$ cat config.mk
export PLATFORM = ihp-sg13g2
export DESIGN_NAME = dmem_responder
export DESIGN_NICKNAME = d
export VERILOG_FILES = /design/src/rtl/dmem_responder.sv
export SDC_FILE = /design/constraint.sdc
export NUM_CORES = 1
export LEC_CHECK = 0
export BUFFER_PORTS_ARGS = -buffer_cell sg13g2_buf_2
export CORE_MARGIN = 25
export CORE_UTILIZATION = 44
export DETAILED_ROUTE_END_ITERATION = 6
export PLACE_DENSITY = 0.82
export SETUP_SLACK_MARGIN = 0.1
export SYNTH_ARGS = -nofsm -noshare
export SYNTH_HDL_FRONTEND = slang
export SYNTH_SLANG_ARGS = --single-unit
$ cat constraint.sdc
create_clock -name clk_i -period 1.2 [get_ports clk_i]
set_input_delay 0.24 -clock clk_i [delete_from_list [all_inputs] [get_ports clk_i]]
set_output_delay 0.24 -clock clk_i [all_outputs]
set_load 0.02 [all_outputs]
$ cat src/rtl/dmem_responder.sv
// Data-memory responder: one load/store at a time over valid/ready, store lane
// alignment and byte masks, word SRAM with SRAM_LATENCY read latency.
// Optional macro DMEM_MISALIGN_TRAP_EN turns misaligned HALF/WORD accesses into faults.
module dmem_responder #(
    parameter int SRAM_AW      = 10,
    parameter int SRAM_LATENCY = 1
) (
    input  logic               clk_i,
    input  logic               rst_i,
    input  logic               req_valid_i,
    output logic               req_ready_o,
    input  logic               req_we_i,
    input  logic [31:0]        req_addr_i,
    input  logic [1:0]         req_width_i,
    input  logic [31:0]        req_wdata_i,
    input  logic               hold_i,
    output logic               rsp_valid_o,
    output logic [31:0]        rsp_rdata_o,
    output logic               rsp_err_o,
    output logic               sram_en_o,
    output logic               sram_we_o,
    output logic [3:0]         sram_wmask_o,
    output logic [SRAM_AW-1:0] sram_addr_o,
    output logic [31:0]        sram_wdata_o,
    input  logic [31:0]        sram_rdata_i
);

    typedef enum logic [1:0] {
        W_BYTE    = 2'd0,
        W_HALF    = 2'd1,
        W_WORD    = 2'd2,
        W_ILLEGAL = 2'd3
    } mem_width_t;

    typedef enum logic [1:0] {
        ST_IDLE,
        ST_WAIT,
        ST_RESP
    } state_t;

    state_t      state_q, state_d;
    logic [2:0]  cnt_q, cnt_d;
    logic [31:0] rdata_q, rdata_d;
    logic        err_q, err_d;

    mem_width_t  width;
    logic        range_fault;
    logic        misalign;
    logic        fault;
    logic        accept;
    logic        store_go;

    assign width       = mem_width_t'(req_width_i);
    assign range_fault = |(req_addr_i >> (SRAM_AW + 2));

`ifdef DMEM_MISALIGN_TRAP_EN
    assign misalign = ((width == W_HALF) && req_addr_i[0]) ||
                      ((width == W_WORD) && (req_addr_i[1:0] != 2'b00));
`else
    // Misaligned HALF/WORD are force-aligned: the word address drops addr[1:0]
    // and the lane selection below only looks at the bits that stay meaningful.
    assign misalign = 1'b0;
`endif

    assign fault       = range_fault || (width == W_ILLEGAL) || misalign;
    assign req_ready_o = !rst_i && ((state_q == ST_IDLE) ||
                                    ((state_q == ST_RESP) && !hold_i));
    assign accept      = req_valid_i && req_ready_o;

    assign sram_en_o   = accept && !fault;
    assign store_go    = sram_en_o && req_we_i;
    assign sram_we_o   = store_go;
    assign sram_addr_o = req_addr_i[SRAM_AW+1:2];

    // NOTE: every output of a combinational block gets a default first so no
    // path through the case leaves it unassigned, which would infer a latch.
    always_comb begin
        sram_wdata_o = req_wdata_i;
        sram_wmask_o = 4'b0000;
        case (width)
            W_BYTE: begin
                sram_wdata_o = {4{req_wdata_i[7:0]}};
                sram_wmask_o = 4'b0001 << req_addr_i[1:0];
            end
            W_HALF: begin
                sram_wdata_o = {2{req_wdata_i[15:0]}};
                sram_wmask_o = req_addr_i[1] ? 4'b1100 : 4'b0011;
            end
            W_WORD:  sram_wmask_o = 4'b1111;
            default: sram_wmask_o = 4'b0000;
        endcase
        if (!store_go) begin
            sram_wmask_o = 4'b0000;
        end
    end

    always_comb begin
        state_d = state_q;
        cnt_d   = cnt_q;
        rdata_d = rdata_q;
        err_d   = err_q;

        case (state_q)
            ST_WAIT: begin
                if (cnt_q == 3'd1) begin
                    rdata_d = sram_rdata_i;
                    cnt_d   = 3'd0;
                    state_d = ST_RESP;
                end else begin
                    cnt_d = cnt_q - 3'd1;
                end
            end
            ST_RESP: begin
                if (!hold_i) begin
                    state_d = ST_IDLE;
                end
            end
            default: state_d = state_q;
        endcase

        // A new request overrides the consume path out of RESP.
        if (accept) begin
            err_d   = fault;
            rdata_d = 32'h0;
            if (fault || req_we_i) begin
                state_d = ST_RESP;
            end else begin
                cnt_d   = 3'(SRAM_LATENCY);
                state_d = ST_WAIT;
            end
        end
    end

    // NOTE: state registers use non-blocking assignments so every flop samples
    // its pre-edge inputs regardless of process evaluation order.
    always_ff @(posedge clk_i) begin
        if (rst_i) begin
            state_q <= ST_IDLE;
            cnt_q   <= 3'd0;
            rdata_q <= 32'h0;
            err_q   <= 1'b0;
        end else begin
            state_q <= state_d;
            cnt_q   <= cnt_d;
            rdata_q <= rdata_d;
            err_q   <= err_d;
        end
    end

    assign rsp_valid_o = (state_q == ST_RESP);
    assign rsp_rdata_o = rdata_q;
    assign rsp_err_o   = err_q;

endmodule

==> results of run 1 <==
==> final cells by class <==
type / count / area [um^2]
Sequential cell: 38 / 1860
Clock buffer: 9 / 131
Tie cell: 38 / 276
Inverter: 7 / 39.9
Fill cell: 429 / 2610
Clock inverter: 2 / 10.9
Timing Repair Buffer: 218 / 2250
Multi-Input combinational cell: 190 / 2160
==> registers in the layout (all words and copies together), names as in the netlist <==
signal	flops
rsp_err_o	1
cnt_q	3
rsp_rdata_o	32
state_q	2
==> where the power goes <==
group / switching (uW) / internal [uW]
sequential: 1.22 / 1710
clock: 276 / 279
combinational: 217 / 220
==> metrics by stage <==
step / util / hold WS [ns]
floorplan: - / 0.329
global placement: 0.663 / 0.286
detailed placement: 0.663 / 0.292
CTS: 0.698 / 0.167
global route: 0.721 / 0.149
finish: 0.721 / 0.176
==> layout by cell type (no fill, tap or decap), drive strengths merged <==
| master | synthesis | layout |
|---|---|---|
| a21o | 1 | 1 |
| a21oi | 44 | 44 |
| a221oi | 1 | 1 |
| and2 | 9 | 9 |
| buf | 34 | 227 |
| dfrbpq | 38 | 38 |
| inv | 7 | 9 |
| mux2 | 16 | 16 |
| nand2 | 73 | 73 |
| nand2b | 4 | 4 |
| nand3b | 1 | 1 |
| nand4 | 1 | 1 |
| nor2 | 5 | 5 |
| nor2b | 2 | 2 |
| nor3 | 7 | 7 |
| nor4 | 8 | 8 |
| o21ai | 12 | 12 |
| or2 | 1 | 1 |
| or4 | 3 | 3 |
| tiehi | 1 | 38 |
| xnor2 | 2 | 2 |
==> how the worst max path moves through the flow <==
stage,start,to,cells past startpoint
2_1_floorplan,req_addr_i[31],sram_wmask_o[0],4
3_3_place_gp,req_addr_i[31],sram_wmask_o[3],6
3_5_place_dp,req_addr_i[15],sram_wmask_o[1],6
4_1_cts,state_q[1]$_SDFFE_PP0P_,sram_wmask_o[1],6
5_1_grt,state_q[1]$_SDFFE_PP0P_,sram_wmask_o[3],6
6_report,req_addr_i[28],sram_wmask_o[3],7
==> layer usage <==
metal   share of wire  up-vias  GRT usage
Metal3           0.39       47      0.117
Metal4          0.017        0   0.000416
Metal5              0        -          0
Metal1              -     1349          -
Metal2           0.59     1153      0.217
==> critical path, stage by stage <==
cell            delay [ns]
sg13g2_buf_2          0.06
sg13g2_nor4_1         0.23
sg13g2_o21ai_1        0.15
sg13g2_or4_1          0.20
sg13g2_buf_4          0.10
sg13g2_a21oi_2        0.06
sg13g2_buf_2          0.11
==> logic make-up after synthesis <==
logic type	after synthesis	synth area share
compound gates	58	0.161
xor+xnor	2	0.00668
mux	16	0.0668
buf+inv	41	0.0830
other cells	1	0.00167
flops	38	0.428
simple gates	114	0.253
==> synth_stat cells (all sizes together), types with 2 or more instances <==
master	count
nand2b	4
nor4	8
or4	3
mux2	16
o21ai	12
nand2	73
nor2b	2
a21oi	44
nor2	5
dfrbpq	38
and2	9
xnor2	2
nor3	7
buf	34
inv	7
==> repair_timing <==
item                                    CTS  global route
endpoints found under the setup margin   40            55
gates resized for setup                  16            26
pin swaps                                 2             4
setup buffers                             7             5
==> results.sh, run 1 <==
export IMPL_post_route_drc_count=0
export IMPL_rsz0062_at_grt="true"
export IMPL_initial_utilization=0.465
export IMPL_total_power_uw=2710
export IMPL_power_density_nw_per_um2=402
export IMPL_yosysWarnings=1
export IMPL_setup_worst_path_start_class="primary input"
export IMPL_dominant_cell_type_by_area_after_synthesis="sg13g2_dfrbpq_1"
export IMPL_dp_cells=479
export IMPL_dominantRegCellSynth="sg13g2_dfrbpq_1"
export IMPL_timing_setup_critical_path_class="primary input to primary output"
export IMPL_fin_cells=502
export IMPL_cp_max_fo=5
export IMPL_n_tap_cell=0
export IMPL_drv_fanout=0
export IMPL_gr_total_overflow=0
export IMPL_worstMarginPinSlew_ns=0.237
export IMPL_detail_route_vias_per_cell=5.08
export IMPL_cap_viol_max_count=0
export IMPL_routed_wl_metal3_um=5360
export IMPL_timing_final_max_slew_violations=0
export IMPL_final_hold_violation_count=0
export IMPL_critPathArrivalTime_ns=1.15
export IMPL_synthesis_area_per_instance_um2=16.1
export IMPL_timing_hold_worst_class="primary input to flop"
export IMPL_numClockSinks=38
export IMPL_cts_hold_buffers=0
export IMPL_required_time_worst_endpoint_ns=0.96
export IMPL_cts_tree="done"
export IMPL_finalWirelength_um=13700
export IMPL_die_area_um2=22300
export IMPL_seq_area_frac_synth=0.428
export IMPL_maxClockFrequency_ghz=0.722
export IMPL_placeableCoreArea_um2=9340
export IMPL_flop_and_latch_count_out_of_synthesis=38
export IMPL_post_place_setup_slack_ns=-0.164
export IMPL_cts_inserted_buffers=9
export IMPL_post_route_period_util=1.15
export IMPL_path_depth_of_the_worst_reg2reg_path=7
export IMPL_worst_skew_pair_late_latency_ns=0.22
export IMPL_run_status="finished with violations"
export IMPL_clockRootBuffer="sg13g2_buf_4"
export IMPL_synthCells=270
export IMPL_die_width_um=149
export IMPL_standard_cell_row_count=25
export IMPL_r2r_start="state_q[1]$_SDFFE_PP0P_"
export IMPL_slew_headroom=0.906
export IMPL_layout_min_cycle_time_ns=1.39
export IMPL_area_growth_synth_to_final_pct=54.8
export IMPL_netlist_area_leader_share=0.428
export IMPL_timing_critical_path_to_type="primary output"
export IMPL_holdPathStages=3
export IMPL_layout_drive_gt1_share=0.556
export IMPL_timing_setup_tns_ns=-0.891
export IMPL_post_route_cell_area_um2=6730
export IMPL_remaining_antenna_violation_count_after_routing=0
export IMPL_path_clk_slew_ns=0.04
export IMPL_leakage_uw=0.217
export IMPL_wl_per_cell_um=27.3
export IMPL_largest_vdd_supply_drop_uv=6210
export IMPL_drt_pass1_iterations=4
export IMPL_rrSetupSlack_ns=0.11
export IMPL_finalWorstSetupSlack_ns=-0.186
export IMPL_die_y_um=149
export IMPL_first_pass_grt_wire_length_um=19300
export IMPL_setup_viol=6
export IMPL_ioPinCount=186
export IMPL_violations="setup timing"
export IMPL_dr_first_iter_drc_count=111
export IMPL_route_metal4_wl_um=234
export IMPL_post_synth_main_area_contributors="sg13g2_dfrbpq_1, sg13g2_a21oi_2, sg13g2_nand2_2"
export IMPL_total_vias_in_the_final_route=2549
export IMPL_place_gp_congestion=0.608
export IMPL_grt_total_usage=0.0807
export IMPL_number_of_antenna_violations_at_the_first_check_in_global_routing=0
export IMPL_critical_path_reg2reg_endpoint="rsp_rdata_o[17]$_SDFFE_PP0P_"
export IMPL_min_delay_worst_endpoint="rsp_rdata_o[18]$_SDFFE_PP0P_"
export IMPL_final_nets=605
export IMPL_cts_buffer_depth=2
export IMPL_mapped_area_um2=4350
export IMPL_hpwlAfterDp_um=11600
export IMPL_grt_max_degree=9
export IMPL_first_global_vias=2699
export IMPL_hp_start="sram_rdata_i[18]"
export IMPL_finClkSkew_ns=0.00401
export IMPL_antennaDiodeCount=0
export IMPL_cell_area_after_placement_um2=6190
export IMPL_h_tree_depth=3
export IMPL_metal2_routed_wirelength_after_detailed_routing_um=8120
export IMPL_synth_cell_type_count=29
export IMPL_buffer_ports_inserted=165
(Power assumes the default switching activity.)
==> inputs of run 2 (changes only) <==
==> constraint.sdc (replaced) <==
create_clock -name clk_i -period 1.2 [get_ports clk_i]
set_input_delay 0.18 -clock clk_i [delete_from_list [all_inputs] [get_ports clk_i]]
set_output_delay 0.18 -clock clk_i [all_outputs]
set_load 0.02 [all_outputs]
==> results.sh, run 2 (same netlist as run 1, synthesis figures left out) <==
export IMPL_run_status="finished with violations"
export IMPL_violations="setup timing"
export IMPL_hold_ws_ns=0.0896
export IMPL_cp_max_fo=5
export IMPL_finalWorstSetupSlack_ns=-0.152
export IMPL_hpwlAfterDp_um=11500
export IMPL_cpLargestDelayFamily="simple AND/OR/NAND/NOR gates"
export IMPL_cap_viol_max_count=0
export IMPL_wl_per_cell_um=27.2
export IMPL_antennaDiodeCount=0
export IMPL_place_gp_congestion=0.613
export IMPL_grt_max_degree=9
export IMPL_placeableCoreArea_um2=9340
export IMPL_area_growth_synth_to_final_pct=57.1
export IMPL_layout_commonest_cell="sg13g2_buf_2"
export IMPL_p_int_uw=2220
export IMPL_buffer_ports_inserted=165
export IMPL_timing_hold_worst_class="primary input to flop"
export IMPL_finalWirelength_um=13800
export IMPL_critPathMaxStageDelay_ns=0.27
export IMPL_setup_worst_path_start_class="flop"
export IMPL_ioPinCount=186
export IMPL_die_y_um=149
export IMPL_finClkSkew_ns=0.00337
export IMPL_rsz0062_at_grt="true"
export IMPL_critPathArrivalTime_ns=1.17
export IMPL_required_time_worst_endpoint_ns=1.02
export IMPL_layout_common_cells="sg13g2_buf_2, sg13g2_nand2_2, sg13g2_tiehi"
export IMPL_timing_critical_path_to_type="primary output"
export IMPL_cts_hold_buffers=0
export IMPL_power_share_combinational=0.162
export IMPL_layout_min_cycle_time_ns=1.35
export IMPL_gr_total_overflow=0
export IMPL_cts_inserted_buffers=9
export IMPL_maxClockFrequency_ghz=0.739
export IMPL_crit_path_frequent_cell="sg13g2_or4_1"
export IMPL_worst_skew_pair_late_latency_ns=0.22
export IMPL_first_global_vias=2640
export IMPL_total_vias_in_the_final_route=2591
export IMPL_initial_utilization=0.465
export IMPL_power_net_switching_uw=498
export IMPL_final_hold_violation_count=0
export IMPL_timing_final_max_slew_violations=0
export IMPL_critPathSlowestCell="sg13g2_or4_1"
export IMPL_path_cells="and2_1 -> or4_1 -> or4_1 -> nor2_2 -> buf_8"
export IMPL_post_route_drc_count=0
export IMPL_first_pass_grt_wire_length_um=19100
export IMPL_final_nets=610
export IMPL_layout_drive_gt1_share=0.570
export IMPL_number_of_flip_flops_under_the_largest_register_name=32
export IMPL_worstMarginPinSlew_ns=0.247
export IMPL_clockRootBuffer="sg13g2_buf_4"
export IMPL_power_density_nw_per_um2=398
export IMPL_drt_pass1_iterations=4
export IMPL_dr_first_iter_drc_count=191
export IMPL_path_clk_slew_ns=0.04
export IMPL_numClockSinks=38
export IMPL_clockPowerShare=0.206
export IMPL_post_route_period_util=1.13
export IMPL_cts_buffer_depth=2
export IMPL_largest_vdd_supply_drop_uv=8320
export IMPL_slew_headroom=0.902
export IMPL_p_seq_frac=0.632
export IMPL_die_width_um=149
export IMPL_drv_fanout=0
export IMPL_timing_setup_tns_ns=-0.766
export IMPL_timing_setup_critical_path_class="flop to primary output"
export IMPL_grt_total_usage=0.0803
export IMPL_remaining_antenna_violation_count_after_routing=0
export IMPL_power_switching_fraction=0.183
export IMPL_standard_cell_row_count=25
export IMPL_setup_viol=6
export IMPL_leakage_uw=0.212
export IMPL_n_tap_cell=0
export IMPL_h_tree_depth=3
export IMPL_cp_num_buf_inv=1
export IMPL_post_place_setup_slack_ns=-0.117
export IMPL_number_of_antenna_violations_at_the_first_check_in_global_routing=0
export IMPL_cts_tree="done"
export IMPL_die_area_um2=22300
export IMPL_detail_route_vias_per_cell=5.11
[run 2: cell count changes in the layout (fill, tap and decap cells not counted), sizes merged]
cell / delta
buf: +5
[run 2: final timing paths]
| path | startpoint | endpoint | slack, ns | depth (start not counted) |
|---|---|---|---|---|
| max | state_q[1]$_SDFFE_PP0P_ | sram_wmask_o[2] | -0.15 | 5 |
| min | rst_i | rsp_err_o$_SDFFE_PP0P_ | 0.09 | 2 |
| max reg2reg | state_q[1]$_SDFFE_PP0P_ | state_q[0]$_SDFFE_PP0P_ | 0.02 | 8 |
| min reg2reg | rsp_rdata_o[14]$_SDFFE_PP0P_ | rsp_rdata_o[14]$_SDFFE_PP0P_ | 0.30 | 2 |
[run 2: metrics by stage]
stage | total power [uW] | utilization | std cells | area (um^2)
floorplan | 1930 | - | 307 | 4620
global placement | 2120 | 0.655 | 470 | 6120
detailed placement | 2120 | 0.655 | 470 | 6120
CTS | 2690 | 0.685 | 488 | 6400
global route | 2820 | 0.731 | 507 | 6830
finish | 2720 | 0.731 | 507 | 6830
[run 2: what timing repair did]
| item | in CTS | in global routing |
|---|---|---|
| setup buffers | 7 | 19 |
| gates cloned | 0 | 0 |
| resized for setup | 12 | 43 |
| setup endpoints to repair | 28 | 46 |
| pin swaps | 5 | 9 |
[run 2: cell type report]
type                    instances  area (um^2)
clock buffers                   9          131
fillers                       430         2510
inverters                       7         39.9
clock inverters                 2         10.9
flip-flops and latches         38         1860
repair buffers                223         2290
multi-input cells             190         2220
tie cells                      38          276
[run 2: metal layers]
layer   share of wire  routed length, um  global-route usage
Metal5              0                  0                   0
Metal4          0.033                450             0.00125
Metal3           0.38               5250               0.111
Metal2           0.59               8100               0.222
[run 2: power groups by stage]
stage          clock [uW]  combinational (uW)  sequential (uW)
3_5_place_dp            0                 388             1740
6_report              560                 439             1720
5_1_grt               632                 471             1710
3_3_place_gp            0                 381             1740
4_1_cts               582                 395             1720
2_1_floorplan           0                 191             1740
[run 2: worst reg2reg max path, delay by kind of cell (launching register included)]
kind                   cells  stage delay, ns
buffers and inverters      4            0.39
and+or+nand+nor            4            0.48
DFF                        1            0.19
